<file path="src/rtl/shift_add_mult.sv">
// Sequential shift-and-add multiplier: one multiplier bit per RUN cycle, LSB first.
// Signed operands are multiplied as magnitudes; the product is negated at the end when needed.
module shift_add_mult #(
  parameter int WIDTH       = 16,
  parameter int SIGNED_MODE = 0
) (
  input  logic               clk,
  input  logic               rst_n,
  input  logic               start,
  input  logic [WIDTH-1:0]   a,
  input  logic [WIDTH-1:0]   b,
  output logic               busy,
  output logic               done,
  output logic [2*WIDTH-1:0] out
);

  localparam int CW = $clog2(WIDTH) + 1;
  localparam int PW = 2 * WIDTH;

  typedef enum logic [1:0] {IDLE, RUN, DONE} state_t;

  state_t          state_reg, state_next;
  logic [PW-1:0]   mcand_reg, mcand_next;
  logic [PW-1:0]   acc_reg, acc_next;
  logic [PW-1:0]   out_reg, out_next;
  logic [WIDTH-1:0] mplier_reg, mplier_next;
  logic [CW-1:0]   cnt_reg, cnt_next;
  logic            neg_reg, neg_next;

  logic            a_neg, b_neg;
  logic [WIDTH-1:0] a_mag, b_mag;
  logic [PW-1:0]   prod_sum, prod_final;

  // The magnitude of the most-negative value still fits in WIDTH unsigned bits.
  assign a_neg = (SIGNED_MODE != 0) && a[WIDTH-1];
  assign b_neg = (SIGNED_MODE != 0) && b[WIDTH-1];
  assign a_mag = a_neg ? (~a + WIDTH'(1)) : a;
  assign b_mag = b_neg ? (~b + WIDTH'(1)) : b;

  assign prod_sum   = acc_reg + (mplier_reg[0] ? mcand_reg : '0);
  assign prod_final = neg_reg ? (PW'(0) - prod_sum) : prod_sum;

  always_comb begin
    state_next  = state_reg;
    mcand_next  = mcand_reg;
    acc_next    = acc_reg;
    out_next    = out_reg;
    mplier_next = mplier_reg;
    cnt_next    = cnt_reg;
    neg_next    = neg_reg;
    case (state_reg)
      IDLE, DONE: begin
        state_next = IDLE;
        if (start) begin
          state_next  = RUN;
          mcand_next  = PW'(a_mag);
          mplier_next = b_mag;
          acc_next    = '0;
          cnt_next    = '0;
          neg_next    = a_neg ^ b_neg;
        end
      end
      RUN: begin
        acc_next    = prod_sum;
        mcand_next  = mcand_reg << 1;
        mplier_next = mplier_reg >> 1;
        cnt_next    = cnt_reg + CW'(1);
        // The last bit is folded straight into out on the edge that enters DONE.
        if (cnt_reg == CW'(WIDTH - 1)) begin
          state_next = DONE;
          out_next   = prod_final;
        end
      end
      default: state_next = IDLE;
    endcase
  end

  always_ff @(posedge clk or negedge rst_n) begin
    if (!rst_n) begin
      state_reg  <= IDLE;
      mcand_reg  <= '0;
      acc_reg    <= '0;
      out_reg    <= '0;
      mplier_reg <= '0;
      cnt_reg    <= '0;
      neg_reg    <= 1'b0;
    end else begin
      state_reg  <= state_next;
      mcand_reg  <= mcand_next;
      acc_reg    <= acc_next;
      out_reg    <= out_next;
      mplier_reg <= mplier_next;
      cnt_reg    <= cnt_next;
      neg_reg    <= neg_next;
    end
  end

  assign busy = (state_reg == RUN);
  assign done = (state_reg == DONE);
  assign out  = out_reg;

endmodule

</file>
<file path="config.mk">
export PLATFORM = ihp-sg13g2
export DESIGN_NAME = shift_add_mult
export DESIGN_NICKNAME = d
export VERILOG_FILES = /design/src/rtl/shift_add_mult.sv
export SDC_FILE = /design/constraint.sdc
export NUM_CORES = 1
export LEC_CHECK = 0
export ABC_AREA = 0
export BUFFER_PORTS_ARGS = -buffer_cell sg13g2_buf_2
export CAP_MARGIN = 20
export CORE_MARGIN = 18
export CORE_UTILIZATION = 51
export DETAILED_ROUTE_END_ITERATION = 12
export GPL_TIMING_DRIVEN = 1
export HOLD_SLACK_MARGIN = 0.03
export PLACE_DENSITY_LB_ADDON = 0.2
export SYNTH_ARGS = -nofsm -noshare
export SYNTH_HDL_FRONTEND = slang
export SYNTH_SLANG_ARGS = --single-unit
</file>
<file path="constraint.sdc">
create_clock -name clk -period 2.7 [get_ports clk]
set_clock_uncertainty 0.1 [all_clocks]
set_input_delay 0.54 -clock clk [delete_from_list [all_inputs] [get_ports clk]]
set_output_delay 0.54 -clock clk [all_outputs]
set_load 0.05 [all_outputs]
</file>
<file path="ihp-sg13g2_excerpts/config.mk">
# From ihp-sg13g2/config.mk (excerpt)
# The design's config.mk overrides what is set with ?=.
export DONT_USE_CELLS += \
sg13g2_lgcp_1 \
sg13g2_sighold \
sg13g2_slgcp_1 \
sg13g2_dfrbp_2
export IO_PLACER_V ?= Metal2
export IO_PLACER_H ?= Metal3
export MIN_ROUTING_LAYER    ?= Metal2
export MAX_ROUTING_LAYER    ?= Metal5
</file>
<file path="ihp-sg13g2_excerpts/tech.lef">
# From ihp-sg13g2/lef/sg13g2_tech.lef (excerpt)
LAYER Metal2
  TYPE ROUTING ;
  DIRECTION VERTICAL ;
  PITCH 0.48 ;
  WIDTH 0.20 ;
END Metal2
LAYER Metal3
  TYPE ROUTING ;
  DIRECTION HORIZONTAL ;
  PITCH 0.42 ;
  WIDTH 0.20 ;
END Metal3
LAYER Metal4
  TYPE ROUTING ;
  DIRECTION VERTICAL ;
  PITCH 0.48 ;
  WIDTH 0.20 ;
END Metal4
LAYER Metal5
  TYPE ROUTING ;
  DIRECTION HORIZONTAL ;
  PITCH 0.42 ;
  WIDTH 0.20 ;
END Metal5
# From ihp-sg13g2/lef/sg13g2_stdcell.lef (excerpt)
SITE CoreSite
  CLASS CORE ;
  SIZE 0.48 BY 3.78 ;
END CoreSite
</file>
<file path="ihp-sg13g2_excerpts/setRC.tcl">
# From ihp-sg13g2/setRC.tcl (excerpt)
# kohm/um and pF/um, for estimates until the routed wires are extracted.
set_layer_rc -layer Metal2 -resistance 2.53519E-03 -capacitance 1.69121E-04
set_layer_rc -layer Metal3 -resistance 1.54329E-03 -capacitance 1.82832E-04
set_layer_rc -layer Metal4 -resistance 6.31424E-04 -capacitance 1.66454E-04
set_layer_rc -layer Metal5 -resistance 6.84051E-04 -capacitance 8.57431E-05
set_wire_rc -signal -resistance 2.07259E-03 -capacitance 1.73072E-04
set_wire_rc -clock -resistance 2.48603E-03 -capacitance 1.44812E-04
</file>
<file path="ihp-sg13g2_excerpts/cells.lib">
/* An excerpt, not the whole library; the values are those that the flow read. Cells: for some kinds
   of gate, the type with the most total area after synthesis of the first run. Some cells of the
   worst setup path after layout of the first run are included. Delay tables are given for some arcs
   of that path, cut to the rows and columns near its slews and loads. Where several tables fit an
   arc's edges, the slowest sets its delay; tables that set no delay on this path are left out.
   Everything else is left out. */
/* ihp-sg13g2/lib/sg13g2_stdcell_typ_1p20V_25C.lib */
library (sg13g2_stdcell_typ_1p20V_25C) {
  delay_model : table_lookup;
  capacitive_load_unit (1,pf);
  leakage_power_unit : "1pW";
  time_unit : "1ns";
  voltage_unit : "1V";
  input_threshold_pct_fall : 50;
  input_threshold_pct_rise : 50;
  nom_temperature : 25;
  nom_voltage : 1.2;
  output_threshold_pct_fall : 50;
  output_threshold_pct_rise : 50;
  slew_lower_threshold_pct_fall : 20;
  slew_lower_threshold_pct_rise : 20;
  slew_upper_threshold_pct_fall : 80;
  slew_upper_threshold_pct_rise : 80;
  operating_conditions (sg13g2_stdcell_typ_1p20V_25C) {
    process : 1;
    temperature : 25;
    voltage : 1.2;
  }
  lu_table_template (TIMING_DELAY_7x7ds1) {
    variable_1 : input_net_transition;
    variable_2 : total_output_net_capacitance;
  }
  cell (sg13g2_a21oi_1) {
    area : 9.072;
    cell_leakage_power : 114.477;
    pin (Y) {
      direction : "output";
      function : "!((A1*A2)+B1)";
    }
    pin (A1) {
      direction : "input";
      capacitance : 0.00301392;
      rise_capacitance : 0.00298592;
      fall_capacitance : 0.00304192;
    }
    pin (A2) {
      direction : "input";
      capacitance : 0.00304949;
      rise_capacitance : 0.00309582;
      fall_capacitance : 0.00300316;
    }
    pin (B1) {
      direction : "input";
      capacitance : 0.00287829;
      rise_capacitance : 0.0029488;
      fall_capacitance : 0.00280779;
    }
  }
  cell (sg13g2_a221oi_1) {
    area : 14.5152;
    pin (Y) {
      direction : "output";
      function : "!((A1*A2)+(B1*B2)+C1)";
      timing () {
        related_pin : "B1";
        timing_sense : negative_unate;
        timing_type : combinational;
        when : "(A1 * !A2 * B2 * !C1)";
        cell_fall (TIMING_DELAY_7x7ds1) {
          index_1 ("0.0186, 0.0966");
          index_2 ("0.001, 0.0234");
          values ( \
            "0.0456987, 0.140543", \
            "0.0772352, 0.182867" \
          );
        }
      }
    }
    pin (A1) {
      direction : "input";
      capacitance : 0.00296655;
      rise_capacitance : 0.00294125;
      fall_capacitance : 0.00299185;
    }
    pin (A2) {
      direction : "input";
      capacitance : 0.00300247;
      rise_capacitance : 0.00305076;
      fall_capacitance : 0.00295419;
    }
    pin (B1) {
      direction : "input";
      capacitance : 0.00292453;
      rise_capacitance : 0.00291621;
      fall_capacitance : 0.00293285;
    }
    pin (B2) {
      direction : "input";
      capacitance : 0.00302059;
      rise_capacitance : 0.00308525;
      fall_capacitance : 0.00295594;
    }
    pin (C1) {
      direction : "input";
      capacitance : 0.0028559;
      rise_capacitance : 0.00293337;
      fall_capacitance : 0.00277843;
    }
  }
  cell (sg13g2_and2_1) {
    area : 9.072;
    pin (X) {
      direction : "output";
      function : "(A*B)";
      timing () {
        related_pin : "A";
        timing_sense : positive_unate;
        timing_type : combinational;
        cell_rise (TIMING_DELAY_7x7ds1) {
          index_1 ("0.0186, 0.0966");
          index_2 ("0.001, 0.0234");
          values ( \
            "0.0662975, 0.135082", \
            "0.0984872, 0.168245" \
          );
        }
      }
    }
    pin (A) {
      direction : "input";
      capacitance : 0.00254256;
      rise_capacitance : 0.00254437;
      fall_capacitance : 0.00254074;
    }
    pin (B) {
      direction : "input";
      capacitance : 0.00253612;
      rise_capacitance : 0.0025895;
      fall_capacitance : 0.00248274;
    }
  }
  cell (sg13g2_buf_1) {
    area : 7.2576;
    cell_leakage_power : 110.317;
    pin (X) {
      direction : "output";
      function : "A";
      timing () {
        related_pin : "A";
        timing_sense : positive_unate;
        timing_type : combinational;
        cell_rise (TIMING_DELAY_7x7ds1) {
          index_1 ("0.0966, 0.174, 0.3294");
          index_2 ("0.001, 0.0234, 0.039");
          values ( \
            "0.0829743, 0.149228, 0.192875", \
            "0.103788, 0.170779, 0.214343", \
            "0.132908, 0.202704, 0.246186" \
          );
        }
      }
    }
    pin (A) {
      direction : "input";
      capacitance : 0.00226339;
      rise_capacitance : 0.00229273;
      fall_capacitance : 0.00223405;
    }
  }
  cell (sg13g2_dfrbpq_1) {
    area : 48.9888;
    cell_leakage_power : 510.516;
    pin (Q) {
      direction : "output";
      function : "IQ";
    }
    pin (CLK) {
      direction : "input";
      capacitance : 0.00276968;
      rise_capacitance : 0.00296935;
      fall_capacitance : 0.00253673;
    }
    pin (D) {
      direction : "input";
      capacitance : 0.00141962;
      rise_capacitance : 0.00140953;
      fall_capacitance : 0.00142972;
    }
    pin (RESET_B) {
      direction : "input";
      capacitance : 0.00508666;
      rise_capacitance : 0.00509659;
      fall_capacitance : 0.00507838;
    }
    ff (IQ,IQN) {
      clear : "RESET_B'";
      clocked_on : "CLK";
      next_state : "D";
    }
  }
  cell (sg13g2_nand2_1) {
    area : 7.2576;
    cell_leakage_power : 81.2456;
    pin (Y) {
      direction : "output";
      function : "!(A*B)";
    }
    pin (A) {
      direction : "input";
      capacitance : 0.00288593;
      rise_capacitance : 0.00292764;
      fall_capacitance : 0.00284422;
    }
    pin (B) {
      direction : "input";
      capacitance : 0.00297812;
      rise_capacitance : 0.00309603;
      fall_capacitance : 0.0028602;
    }
  }
  cell (sg13g2_nand3b_1) {
    area : 12.7008;
    pin (Y) {
      direction : "output";
      function : "!(!A_N*B*C)";
      timing () {
        related_pin : "A_N";
        timing_sense : positive_unate;
        timing_type : combinational;
        cell_fall (TIMING_DELAY_7x7ds1) {
          index_1 ("0.0186, 0.0966");
          index_2 ("0.001, 0.0234");
          values ( \
            "0.0761481, 0.214057", \
            "0.107709, 0.245637" \
          );
        }
      }
    }
    pin (A_N) {
      direction : "input";
      capacitance : 0.00222256;
      rise_capacitance : 0.00225252;
      fall_capacitance : 0.00219259;
    }
    pin (B) {
      direction : "input";
      capacitance : 0.00297309;
      rise_capacitance : 0.00307879;
      fall_capacitance : 0.00286738;
    }
    pin (C) {
      direction : "input";
      capacitance : 0.00298984;
      rise_capacitance : 0.00311115;
      fall_capacitance : 0.00286853;
    }
  }
  cell (sg13g2_o21ai_1) {
    area : 9.072;
    cell_leakage_power : 126.64;
    pin (Y) {
      direction : "output";
      function : "!((A1+A2)*B1)";
    }
    pin (A1) {
      direction : "input";
      capacitance : 0.00337155;
      rise_capacitance : 0.00346418;
      fall_capacitance : 0.00327892;
    }
    pin (A2) {
      direction : "input";
      capacitance : 0.0033406;
      rise_capacitance : 0.00352754;
      fall_capacitance : 0.00315366;
    }
    pin (B1) {
      direction : "input";
      capacitance : 0.00320963;
      rise_capacitance : 0.00329962;
      fall_capacitance : 0.00311964;
    }
  }
  cell (sg13g2_xnor2_1) {
    area : 14.5152;
    pin (Y) {
      direction : "output";
      function : "!(A^B)";
      timing () {
        related_pin : "A";
        timing_sense : non_unate;
        timing_type : combinational;
        cell_rise (TIMING_DELAY_7x7ds1) {
          index_1 ("0.0966, 0.174, 0.3294");
          index_2 ("0.001, 0.0234, 0.039");
          values ( \
            "0.0819378, 0.218583, 0.308879", \
            "0.0990472, 0.246367, 0.337443", \
            "0.12188, 0.295512, 0.392438" \
          );
        }
      }
    }
    pin (A) {
      direction : "input";
      capacitance : 0.00562179;
      rise_capacitance : 0.00565498;
      fall_capacitance : 0.0055886;
    }
    pin (B) {
      direction : "input";
      capacitance : 0.00508831;
      rise_capacitance : 0.00510961;
      fall_capacitance : 0.00506701;
    }
  }
}
</file>
== Word level (Yosys, flattened, before mapping) ==
Index checks and enable logic that the tools add are counted.

* Latch bits: 0
* ROM bits: 0
* Output and inout bits: 34
* Bits in writable memories: 0
* Flip-flop bits (word level): 119
* Input bits: 35
* Memories: 0

* Reductions and logical operators: 5
* Eq/ne operators: 5
* Add/subtract/negate cells: 2
* Bitwise logic cells: 0
* Shift-type cells: 0
* Multiplexer cells: 12
* $mul: 0
* Divide/modulo/power cells: 0
* Magnitude comparators: 0

{| class="wikitable"
|+ Operators by type and width
! cell !! count
|-
| case mux 32 bit (2 select lines) || 2
|-
| 2-to-1 mux 32 bit || 3
|-
| adder 32 bit || 1
|-
| case mux 16 bit (2 select lines) || 1
|-
| 2-to-1 mux 16 bit || 1
|-
| case mux 5 bit (2 select lines) || 1
|-
| adder 5 x 1 -> 5 bit, second input constant || 1
|-
| equality test 5 x 4 -> 1 bit, second input constant || 1
|-
| 2-to-1 mux 5 bit || 1
|-
| case mux 2 bit (2 select lines) || 1
|-
| AND reduction 2 bit || 2
|-
| equality test 2 x 1 -> 1 bit, second input constant || 1
|-
| equality test 2 bit, second input constant || 1
|-
| zero test 2 bit || 1
|-
| 2-to-1 mux 2 bit || 1
|-
| != test 2 x 1 -> 1 bit, second input constant || 1
|-
| != test 2 bit, second input constant || 1
|-
| nonzero test 2 bit || 1
|-
| OR reduction 2 bit || 1
|-
| 2-to-1 mux 1 bit || 1
|}

== Depth between registers and ports, before layout ==
Gate-level depths: netlist of the first run.

* Depth after elaboration: 4
* Gate-level depth with buffers: 18
* Gate-level depth less buffers: 13

== Least setup slack after synthesis of the first run ==
OpenSTA, ideal clock, no wires.

* Path kind: register to register
* From: reg mplier_reg[0]
* To: reg acc_reg[26]
* Required time: 2481 ps
* Setup time: 119 ps
* Stages on the path, launching flop included: 18
* Arrival time: 1921 ps
* Setup slack: 560 ps
* Cells stage by stage: dfrbpq_1 buf_16 inv_8 nor4_1 a221oi_1 o21ai_1 a22oi_1 buf_4 o21ai_1 buf_4 nand4_1 nand3_1 a21o_2 buf_8 a22oi_1 xnor2_1 a21o_1 a21o_1

* Longest elaborated chain between the ends: 3

{| class="wikitable"
|+ Ends and longest elaborated chain
! what !! line !! RTL
|-
| start: declaration || 26 || <nowiki>logic [WIDTH-1:0] mplier_reg, mplier_next;</nowiki>
|-
| start signal: assignment || 92 || <nowiki>mplier_reg <= mplier_next;</nowiki>
|-
| 2-to-1 mux 32 bit || 40 || <nowiki>assign prod_sum = acc_reg + (mplier_reg[0] ? mcand_reg : '0);</nowiki>
|-
| adder 32 bit || 40 ||
|-
| case mux 32 bit (2 select lines) || 51 || <nowiki>case (state_reg)</nowiki>
|-
| end signal: assignment || 90 || <nowiki>acc_reg <= acc_next;</nowiki>
|-
| end: declaration || 24 || <nowiki>logic [PW-1:0] acc_reg, acc_next;</nowiki>
|}

Every way passes these cells.
A chain may end at the register's enable or synchronous reset.

== Final worst setup path of the first run ==
* From: reg mplier_reg[0]
* To: reg out_reg[25] (netlist: out[25])

* Longest elaborated chain between the ends: 2

{| class="wikitable"
|+ Ends and longest elaborated chain
! what !! line !! RTL
|-
| 2-to-1 mux 32 bit || 40 ||
|-
| adder 32 bit || 40 ||
|-
| end signal: assignment || 91 || <nowiki>out_reg <= out_next;</nowiki>
|-
| end: declaration || 25 || <nowiki>logic [PW-1:0] out_reg, out_next;</nowiki>
|}

Every way passes these cells.

== Use of the excerpt's cells after synthesis of the first run ==
{| class="wikitable"
|+ Cells by type
! library cell !! count !! area (sq um)
|-
| dfrbpq_1 || 119 || 5829.7
|-
| o21ai_1 || 178 || 1614.8
|-
| nand2_1 || 145 || 1052.4
|-
| a21oi_1 || 67 || 607.8
|-
| buf_1 || 74 || 537.1
|-
| xnor2_1 || 32 || 464.5
|-
| and2_1 || 41 || 372.0
|-
| nand3b_1 || 12 || 152.4
|-
| a221oi_1 || 6 || 87.1
|-
| types not in the excerpt (28) || 381 || 4006.2
|-
| all cells || 1055 || 14723.9
|}

== Slew, load and delay along the final worst setup path of the first run ==
Loads are pin plus wire capacitance. Wire resistance can move a delay away from a plain table lookup.

* Path kind: register to register
* Launch clock arrival: 0.3883 ns

{| class="wikitable"
|+ Arcs
! library cell !! arc !! edges !! input wire delay (ns) !! input transition (ns) !! fanout !! output load (pF) !! arc delay (ns) !! arrival at the output (ns)
|-
| dfrbpq_2 || CLK->Q || rise->rise || 0.0000 || 0.0275 || 8 || 0.0521 || 0.2506 || 0.6389
|-
| buf_1 || A->X || rise->rise || 0.0007 || 0.1126 || 7 || 0.0280 || 0.1665 || 0.8060
|-
| buf_1 || A->X || rise->rise || 0.0003 || 0.1205 || 5 || 0.0206 || 0.1475 || 0.9538
|-
| nand3b_1 || C->Y || rise->fall || 0.0002 || 0.0922 || 1 || 0.0034 || 0.0989 || 1.0528
|-
| nand3b_1 || A_N->Y || fall->fall || 0.0000 || 0.0700 || 1 || 0.0042 || 0.1164 || 1.1692
|-
| nand3_1 || A->Y || fall->rise || 0.0000 || 0.0662 || 2 || 0.0072 || 0.0611 || 1.2304
|-
| and2_1 || A->X || rise->rise || 0.0001 || 0.0582 || 2 || 0.0081 || 0.1047 || 1.3351
|-
| a221oi_1 || B1->Y || rise->fall || 0.0001 || 0.0456 || 2 || 0.0114 || 0.1025 || 1.4377
|-
| nor4_1 || C->Y || fall->rise || 0.0002 || 0.1100 || 2 || 0.0104 || 0.2377 || 1.6756
|-
| o21ai_1 || A2->Y || rise->fall || 0.0001 || 0.2289 || 4 || 0.0176 || 0.1796 || 1.8553
|-
| o21ai_1 || A2->Y || fall->rise || 0.0002 || 0.1399 || 1 || 0.0037 || 0.1200 || 1.9755
|-
| a21oi_1 || A2->Y || rise->fall || 0.0000 || 0.0895 || 1 || 0.0037 || 0.0820 || 2.0576
|-
| o21ai_1 || A2->Y || fall->rise || 0.0000 || 0.0622 || 1 || 0.0069 || 0.1177 || 2.1753
|-
| xnor2_1 || A->Y || rise->rise || 0.0001 || 0.1131 || 3 || 0.0179 || 0.1901 || 2.3655
|-
| xnor2_1 || B->Y || rise->rise || 0.0002 || 0.1749 || 1 || 0.0046 || 0.1330 || 2.4987
|-
| o21ai_1 || A2->Y || rise->fall || 0.0000 || 0.0914 || 1 || 0.0019 || 0.0652 || 2.5640
|}

* Arrival time: 2.5640 ns
* Required time: 2.8382 ns
* Setup slack: 0.2742 ns

==> results of run 1 <==
routing by layer:
metal   global-route usage, %  vias up  wire (um)
Metal5                      0        -          4
Metal4                      0        2        773
Metal3                   14.6      137      12900
Metal2                   21.9     3353      14300
Metal1                      -     3930          -
synthesized netlist by cell type (2+ instances only):
| cell | count | area share, % |
|---|---|---|
| a21o_1 | 17 | 1.5 |
| a21oi_1 | 67 | 4.1 |
| a21oi_2 | 3 | 0.30 |
| a221oi_1 | 6 | 0.59 |
| a22oi_1 | 48 | 3.5 |
| and2_1 | 41 | 2.5 |
| and3_1 | 2 | 0.17 |
| buf_1 | 74 | 3.6 |
| buf_2 | 11 | 0.68 |
| buf_4 | 6 | 0.59 |
| buf_8 | 18 | 2.9 |
| dfrbpq_1 | 119 | 40 |
| inv_1 | 43 | 1.6 |
| inv_2 | 2 | 0.099 |
| mux2_1 | 5 | 0.62 |
| nand2_1 | 145 | 7.1 |
| nand2b_1 | 9 | 0.55 |
| nand3_1 | 36 | 2.2 |
| nand3b_1 | 12 | 1.0 |
| nand4_1 | 14 | 1.0 |
| nor2_1 | 69 | 3.4 |
| nor2b_1 | 25 | 1.5 |
| nor3_1 | 11 | 0.68 |
| nor4_1 | 3 | 0.22 |
| o21ai_1 | 178 | 11 |
| or2_1 | 9 | 0.55 |
| or3_1 | 6 | 0.52 |
| or4_1 | 3 | 0.30 |
| xnor2_1 | 32 | 3.2 |
| xor2_1 | 34 | 3.4 |
through the flow:
| step | power [mW] | instance area, um2 | hold slack [ns] |
|---|---|---|---|
| finish | 8.49 | 16600 | 0.176 |
| global route | 8.96 | 16600 | 0.193 |
| CTS | 8.52 | 16600 | 0.181 |
| detailed placement | 6.03 | 15000 | 0.173 |
| global placement | 5.99 | 15000 | 0.171 |
| floorplan | 5.57 | 14700 | 0.163 |
cells by family (layout without fill, tap and decap cells):
| family | Yosys count | count (layout) | synth area share, % |
|---|---|---|---|
| mux | 5 | 5 | 0.616 |
| simple gates | 389 | 389 | 22.3 |
| buf+inv | 156 | 295 | 9.92 |
| xor+xnor | 66 | 66 | 6.51 |
| compound gates | 320 | 320 | 21.1 |
| flops | 119 | 119 | 39.6 |
where the power goes:
part           switching, mW  internal, mW
Combinational           1.51         0.804
Sequential             0.432          3.28
Clock                  0.695          1.76
worst max-delay path, cell delays in order, from the launching register on:
cell      delay [ns]
dfrbpq_2        0.25
buf_1           0.17
buf_1           0.15
nand3b_1        0.10
nand3b_1        0.12
nand3_1         0.06
and2_1          0.10
a221oi_1        0.10
nor4_1          0.24
o21ai_1         0.18
o21ai_1         0.12
a21oi_1         0.08
o21ai_1         0.12
xnor2_1         0.19
xnor2_1         0.13
o21ai_1         0.07
worst paths after layout:
path	cells after the start	end	slack, ns
max in group asynchronous	4	mcand_reg[5]	1.47
worst max register to register	15	out[25]	0.27
worst min register to register	2	out[13]	0.18
worst max-delay path	15	out[25]	0.27
min in group asynchronous	1	mcand_reg[31]	0.34
worst min-delay path	2	out[13]	0.18
area by class of cell:
| cell class | count | share of cell area [%] |
|---|---|---|
| multi-input combinational | 780 | 44.8 |
| inverter | 46 | 1.61 |
| clock buffer | 49 | 9.06 |
| clock inverter | 9 | 0.295 |
| timing repair buffer | 191 | 9.15 |
| sequential | 119 | 35.1 |
what timing repair did:
item                                    in CTS  in global routing
endpoints found under the setup margin       0                  9
setup buffers                                0                  3
hold buffers                                 0                  0
resized for setup                            0                  3
==> results.py, run 1 <==
metrics = {
    "sta": {
        "timing.final.ws_setup_ns": 0.274,
        "fanout_violations": 1,
        "period_minus_slack_ns": 2.43,
        "tns_ns": 0,
        "slew_headroom_pct": 83.6,
        "hold_viol": 0,
        "finalMaxSlewViolations": 0,
        "period_share_pct": 89.8,
        "max_freq_mhz": 412,
        "max_slew.worst_pin.slew_ns": 0.411,
        "setup_viol": 0,
    },
    "critical_path": {
        "r2r_start": "mplier_reg[0]",
        "worstSetupEndpointType": "flop",
        "startpoint_type": "flop",
        "path_class": "reg2reg",
        "crit_start": "mplier_reg[0]",
        "critical_path.max_fanout": 8,
        "required_ns": 2.84,
        "critPathArrivalTime_ns": 2.56,
    },
    "cells_and_area": {
        "seq_area_mm2": 0.00583,
        "fill_cells": 1531,
        "syn2layout_area_growth_pct": 12.8,
        "layout_common_cells": "o21ai_1 (178), nand2_1 (145), dfrbpq_1 (118), buf_1 (118), buf_2 (73)",
        "nets": 1222,
        "post-route-util_pct": 58.9,
        "multi_input_area_mm2": 0.00744,
        "instances_no_fill": 1194,
        "diodes": 0,
        "final_layout_size_suffix_gt1_share_pct": 11.1,
        "final_common_cell": "o21ai_1",
    },
    "synth": {
        "ys_seq_elements": 119,
        "syn_area_per_cell_um2": 14.0,
        "ys_warn_count": 1,
        "ys.flop_type": "dfrbpq_1",
        "synthCells": 1055,
        "syn_area_mm2": 0.0147,
        "ys_seq_area_share_pct": 39.6,
        "syn-num-nets": 1090,
        "synth.distinct_cells": 37,
    },
    "drt": {
        "wirelength_mm": 27.9,
        "drt-initial-drc-count": 442,
        "first_pass_iters": 5,
        "ant_nets": 0,
        "viasPerCell": 6.22,
        "wl_per_cell_um": 23.4,
        "drc": 0,
        "num_vias": 7422,
    },
    "die": {
        "rows": 44,
        "die_h_um": 206,
        "num_tap_cells": 0,
        "dieArea_mm2": 0.0424,
        "coreArea_mm2": 0.0282,
        "ios": 69,
        "initial_core_util_pct": 52.3,
        "fp.dieW_um": 206,
    },
    "clock_network": {
        "cts.sinks": 119,
        "root_buffer": "buf_8",
        "cts_buffer_depth": 3,
        "cts_buffers": 49,
        "htreeDepth": 5,
        "clkTransAtPathRegs_ns": 0.03,
        "clk_latency_ns": 0.39,
        "cts_tree": "built",
    },
    "status": {
        "status": "finished, violations left",
        "violations": "fanout limit",
    },
    "grt": {
        "grt_pass1_wl_mm": 44.8,
        "grt_pass1_vias": 7258,
        "track_usage_pct": 8.95,
        "antenna_found_initial": 0,
        "grt_max_degree": 17,
        "grt_overflow": 0,
    },
    "placement": {
        "numPortBuffers": 68,
        "hpwlAfterDp_mm": 21.3,
        "dp_cells": 1133,
        "place.gp.congestion": 0.537,
        "place_ws_ns": 0.227,
    },
    "pwr": {
        "p_leak_nw": 822,
        "powerDensity_mw_per_mm2": 511,
        "ir_drop_mv": 9.11,
    },
    "min_path": {
        "hp-class": "reg2reg",
        "worstHoldStart": "out[13]",
    },
    "run": {
        "cap_violations": 0,
    },
}
Note: power is estimated with default switching activity, not from simulation.
==> run 2: changes to the inputs <==
--- a/config.mk
+++ b/config.mk
@@ -8,6 +8,7 @@
 export ABC_AREA = 0
 export BUFFER_PORTS_ARGS = -buffer_cell sg13g2_buf_2
 export CAP_MARGIN = 20
+export CORE_ASPECT_RATIO = 1.1
 export CORE_MARGIN = 18
 export CORE_UTILIZATION = 51
 export DETAILED_ROUTE_END_ITERATION = 12
==> run 2 against run 1 <==
  * The run still ends with fanout limit unresolved
  * Clock power about the same
  * Utilization is 0.056 points higher
  * Count of clock-buffer cells in the layout did not move
  * Worst hold slack gained 0.0010 ns
  * Fmax down 2.2%
  * Register-to-register slack got worse by 0.05 ns
  * Critical endpoint is now out[31]
  * Highest routed layer is now Metal4
==> results.py, run 2 (synthesis gave the netlist of run 1 again) <==
metrics = {
    "critical_path": {
        "reg2reg_slack_ns": 0.22,
        "crit_start": "mplier_reg[0]",
        "worstSetupEndpointType": "flop",
        "path_class": "reg2reg",
        "r2r_start": "mplier_reg[0]",
        "required_ns": 2.85,
        "timing.rr.end": "out[31]",
        "rr_worst_depth": 15,
        "critPathArrivalTime_ns": 2.63,
        "critical_path.max_fanout": 8,
        "startpoint_type": "flop",
    },
    "sta": {
        "finalMaxSlewViolations": 0,
        "rsz0062_at_grt": "no",
        "setup_viol": 0,
        "period_share_pct": 91.9,
        "tns_ns": 0,
        "hold_viol": 0,
        "fanout_violations": 1,
        "max_freq_mhz": 403,
        "slew_headroom_pct": 89.9,
        "period_minus_slack_ns": 2.48,
        "max_slew.worst_pin.slew_ns": 0.252,
    },
    "cells_and_area": {
        "instances_no_fill": 1192,
        "diodes": 0,
        "seq_area_mm2": 0.00583,
        "final_layout_size_suffix_gt1_share_pct": 11.1,
        "multi_input_area_mm2": 0.00744,
        "layout_common_cells": "o21ai_1 (178), nand2_1 (145), dfrbpq_1 (119)",
        "final_common_cell": "o21ai_1",
        "fill_cells": 1602,
        "nets": 1220,
        "syn2layout_area_growth_pct": 12.7,
    },
    "drt": {
        "num_vias": 7418,
        "ant_nets": 0,
        "routed-wl-metal4_um": 751,
        "wl_metal2_mm": 15.0,
        "first_pass_iters": 5,
        "drt-initial-drc-count": 296,
        "viasPerCell": 6.22,
        "dr_wl_metal3_mm": 12.1,
        "wl_per_cell_um": 23.3,
        "drc": 0,
        "wirelength_mm": 27.8,
    },
    "placement": {
        "hpwlAfterDp_mm": 21.2,
        "numPortBuffers": 68,
        "place.gp.congestion": 0.511,
        "dp_cells": 1134,
    },
    "status": {
        "violations": "fanout limit",
        "status": "finished, violations left",
    },
    "die": {
        "ios": 69,
        "fp.dieW_um": 198,
        "rows": 46,
        "initial_core_util_pct": 52.4,
        "num_tap_cells": 0,
        "die_h_um": 214,
        "dieArea_mm2": 0.0424,
        "coreArea_mm2": 0.0281,
    },
    "pwr": {
        "p_leak_nw": 805,
        "ir_drop_mv": 9.39,
        "powerDensity_mw_per_mm2": 512,
    },
    "min_path": {
        "worstHoldPathCells": 2,
        "worstHoldStart": "out[18]",
        "hp-class": "reg2reg",
        "hold_end": "out[18]",
    },
    "grt": {
        "grt_overflow": 0,
        "grt_pass1_wl_mm": 44.4,
        "grt_pass1_vias": 7295,
        "grt_max_degree": 17,
        "antenna_found_initial": 0,
        "track_usage_pct": 8.79,
    },
    "clock_network": {
        "cts_buffers": 49,
        "cts_buffer_depth": 3,
        "clkTransAtPathRegs_ns": 0.02,
        "htreeDepth": 5,
        "cts_setup_buffers": 0,
        "post_cts_resized": 0,
        "cts_tree": "built",
        "cts_hold_buf": 0,
        "cts.sinks": 119,
        "root_buffer": "buf_8",
        "clk_latency_ns": 0.37,
    },
    "run": {
        "cap_violations": 0,
    },
}
[run 2: cell types whose count changed in the layout (fill, tap and decap cells not counted), sizes merged]
| cell | change |
|---|---|
| buf | -2 |
[run 2: final cells by class]
class | instances | area share [%]
inverter | 46 | 1.61
sequential | 119 | 35.1
clock inverter | 9 | 0.295
multi-input combinational | 780 | 44.8
clock buffer | 49 | 9.07
timing repair buffer | 189 | 9.07
[run 2: metal layers]
| layer | up-vias | part of all wire [%] | global-route usage (%) |
|---|---|---|---|
| Metal1 | 3941 | - | - |
| Metal2 | 3364 | 54 | 22.4 |
| Metal3 | 113 | 43 | 13.7 |
| Metal4 | 0 | 2.7 | 0 |
| Metal5 | - | 0 | 0 |
[run 2: critical path, cell delays in order (launching register included)]
cell and delay [ns]:
dfrbpq_1 0.27, buf_1 0.17, buf_1 0.18, o21ai_1 0.07, nand3_1 0.05, nand3_1 0.09, and2_1 0.11, a221oi_1 0.18
nor4_1 0.12, o21ai_1 0.20, o21ai_1 0.14, a221oi_1 0.22, or2_1 0.17, nand4_1 0.14, a21o_1 0.13, nand3b_1 0.04
[run 2: through the flow]
step                hold WS, ns  worst slack [ns]  power [mW]  util [%]  cell area (um2)
floorplan                 0.163             0.560        5.57         -            14700
global placement          0.170             0.344        5.99      53.5            15000
detailed placement        0.176             0.251        6.04      53.5            15000
CTS                       0.183             0.234        8.52      59.0            16600
global route              0.195            0.0689        8.93      59.0            16600
finish                    0.177             0.220        8.49      59.0            16600
[run 2: report_power, final]
group | internal (mW) | switching (mW) | total [mW]
registers | 3.28 | 0.424 | 3.71
clock network | 1.76 | 0.704 | 2.47
logic | 0.809 | 1.51 | 2.32
total | 5.85 | 2.63 | 8.49
[run 2: worst max path at each step]
stage / end / cells after the start
after floorplan: acc_reg[26] / 17
final: out[31] / 15
after global placement: out[31] / 15
after global routing: out[31] / 15
after CTS: out[31] / 15
after detailed placement: out[31] / 15
==> run 3: changes to the inputs <==
==> constraint.sdc (replaced) <==
create_clock -name clk -period 2.7 [get_ports clk]
set_clock_uncertainty 0.1 [all_clocks]
set_input_delay 0.405 -clock clk [delete_from_list [all_inputs] [get_ports clk]]
set_output_delay 0.405 -clock clk [all_outputs]
set_load 0.05 [all_outputs]
==> run 3 against run 2 <==
  * The flow still finishes with violations (fanout limit)
  * First-iteration DRC count is 36% higher
  * Sequential share of layout area hardly changed
  * Critical path depth is 2 lower
  * Combinational power hardly changed
  * Worst setup slack better by 0.099 ns
  * Via count is 0.98% lower
  * Highest routed layer is now Metal5
==> results.py, run 3 (synthesis gave the netlist of run 1 again) <==
metrics = {
    "die": {
        "die_h_um": 214,
        "initial_core_util_pct": 52.4,
        "dieArea_mm2": 0.0424,
        "coreArea_mm2": 0.0281,
        "ios": 69,
        "rows": 46,
        "fp.dieW_um": 198,
        "num_tap_cells": 0,
    },
    "clock_network": {
        "cts.sinks": 119,
        "cts_buffers": 49,
        "root_buffer": "buf_8",
        "cts_buffer_depth": 3,
        "cts_tree": "built",
        "cts_hold_buf": 0,
        "clkTransAtPathRegs_ns": 0.02,
        "clk_latency_ns": 0.37,
        "htreeDepth": 5,
    },
    "cells_and_area": {
        "diodes": 0,
        "syn2layout_area_growth_pct": 12.8,
        "final_common_cell": "o21ai_1",
        "seq_area_mm2": 0.00583,
        "fill_cells": 1565,
        "multi_input_area_mm2": 0.00744,
        "nets": 1221,
        "final_layout_size_suffix_gt1_share_pct": 11.4,
        "layout_common_cells": "o21ai_1 (178), nand2_1 (145), dfrbpq_1 (118)",
    },
    "sta": {
        "fanout_violations": 1,
        "hold_viol": 0,
        "rsz0062_at_grt": "no",
        "tns_ns": 0,
        "max_slew.worst_pin.slew_ns": 0.301,
        "timing.final.ws_setup_ns": 0.319,
        "slew_headroom_pct": 88.0,
        "finalMaxSlewViolations": 0,
        "setup_viol": 0,
        "max_freq_mhz": 420,
        "period_minus_slack_ns": 2.38,
        "period_share_pct": 88.2,
    },
    "placement": {
        "place.gp.congestion": 0.510,
        "numPortBuffers": 68,
        "place_ws_ns": 0.212,
        "hpwlAfterDp_mm": 21.2,
    },
    "drt": {
        "routed-wl-metal4_um": 946,
        "drt-initial-drc-count": 404,
        "dr_wl_metal3_mm": 12.0,
        "wirelength_mm": 27.8,
        "viasPerCell": 6.16,
        "wl_per_cell_um": 23.3,
        "num_vias": 7345,
        "wl_metal2_mm": 14.9,
        "ant_nets": 0,
        "drc": 0,
        "first_pass_iters": 5,
    },
    "critical_path": {
        "crit_path_max_incr_delay_ns": 0.26,
        "rr_worst_depth": 13,
        "slowest_stage": "dfrbpq_2",
        "critPathArrivalTime_ns": 2.53,
        "crit_start": "mplier_reg[0]",
        "path_class": "reg2reg",
        "r2r_start": "mplier_reg[0]",
        "worstSetupEndpointType": "flop",
        "timing.rr.end": "acc_reg[26]",
        "path_cells": "buf_4 -> o21ai_1 -> a221oi_1 -> o21ai_1 -> a22oi_1 -> o21ai_1 -> nand4_1 -> nand3_1 -> a21o_2 -> a22oi_1 -> xnor2_1 -> a21o_1 -> a21o_1",
        "crit_cells": 13,
        "startpoint_type": "flop",
        "critical_path.max_fanout": 8,
        "path_common_cell": "o21ai_1",
        "reg2reg_slack_ns": 0.32,
        "crit_end": "acc_reg[26]",
        "crit_family": "compound AO/OA/AOI/OAI gates",
        "required_ns": 2.85,
        "critPathBufInv": 1,
    },
    "status": {
        "status": "finished, violations left",
        "violations": "fanout limit",
    },
    "grt": {
        "track_usage_pct": 8.90,
        "grt_pass1_vias": 7230,
        "grt_pass1_wl_mm": 45.2,
        "antenna_found_initial": 0,
        "grt_max_degree": 17,
        "grt_overflow": 0,
    },
    "run": {
        "cap_violations": 0,
    },
    "pwr": {
        "p_leak_nw": 810,
        "ir_drop_mv": 6.68,
        "powerDensity_mw_per_mm2": 511,
    },
    "min_path": {
        "hp-class": "in2reg",
    },
}
## run 3: metrics by stage
stage | cell area (um2) | total power, mW | std cells | hold slack, ns | util, %
floorplan | 14700 | 5.57 | 1055 | 0.163 | -
global placement | 15000 | 5.99 | 1133 | 0.170 | 53.5
detailed placement | 15000 | 6.04 | 1133 | 0.175 | 53.5
CTS | 16600 | 8.52 | 1191 | 0.112 | 59.0
global route | 16600 | 8.94 | 1193 | 0.112 | 59.1
finish | 16600 | 8.49 | 1193 | 0.127 | 59.1
## run 3: area by class of cell
type	instances	area share (%)
clock buffer	49	9.06
inverter	46	1.61
timing repair buffer	190	9.17
multi-input combinational	780	44.8
sequential	119	35.1
clock inverter	9	0.295
## run 3: how the worst min path moves through the flow
| stage | from | to | slack [ns] | depth (start not counted) |
|---|---|---|---|---|
| after floorplan | mplier_reg[15] | mplier_reg[14] | 0.16 | 2 |
| after global placement | mplier_reg[3] | mplier_reg[2] | 0.17 | 2 |
| after detailed placement | out[21] | out[21] | 0.18 | 2 |
| after CTS | a[0] | mcand_reg[0] | 0.11 | 3 |
| after global routing | a[0] | mcand_reg[0] | 0.11 | 3 |
| final | a[0] | mcand_reg[0] | 0.13 | 3 |
## run 3: per-layer routing
metal | global-route usage, % | share of wire (%) | vias up
Metal4 | 0.105 | 3.4 | 2
Metal5 | 0 | 0.097 | -
Metal2 | 22.5 | 53 | 3274
Metal1 | - | - | 3932
Metal3 | 14.0 | 43 | 137
## run 3: power by group
part	internal, mW	switching (mW)
Combinational	0.813	1.51
Clock	1.76	0.696
Sequential	3.28	0.422
## run 3: worst register-to-register path: cells and delay by family (launching register included)
kind | cells | stage delay (ns)
AOI/OAI and AO/OA | 9 | 1.33
DFF | 1 | 0.26
and+or+nand+nor | 2 | 0.26
xor gates and xnor gates | 1 | 0.16
buffers and inverters | 1 | 0.15
## run 3: what timing repair did
action                                  in CTS  in global routing
setup buffers                                0                  2
resized for setup                            0                  1
endpoints found under the setup margin       0                  3
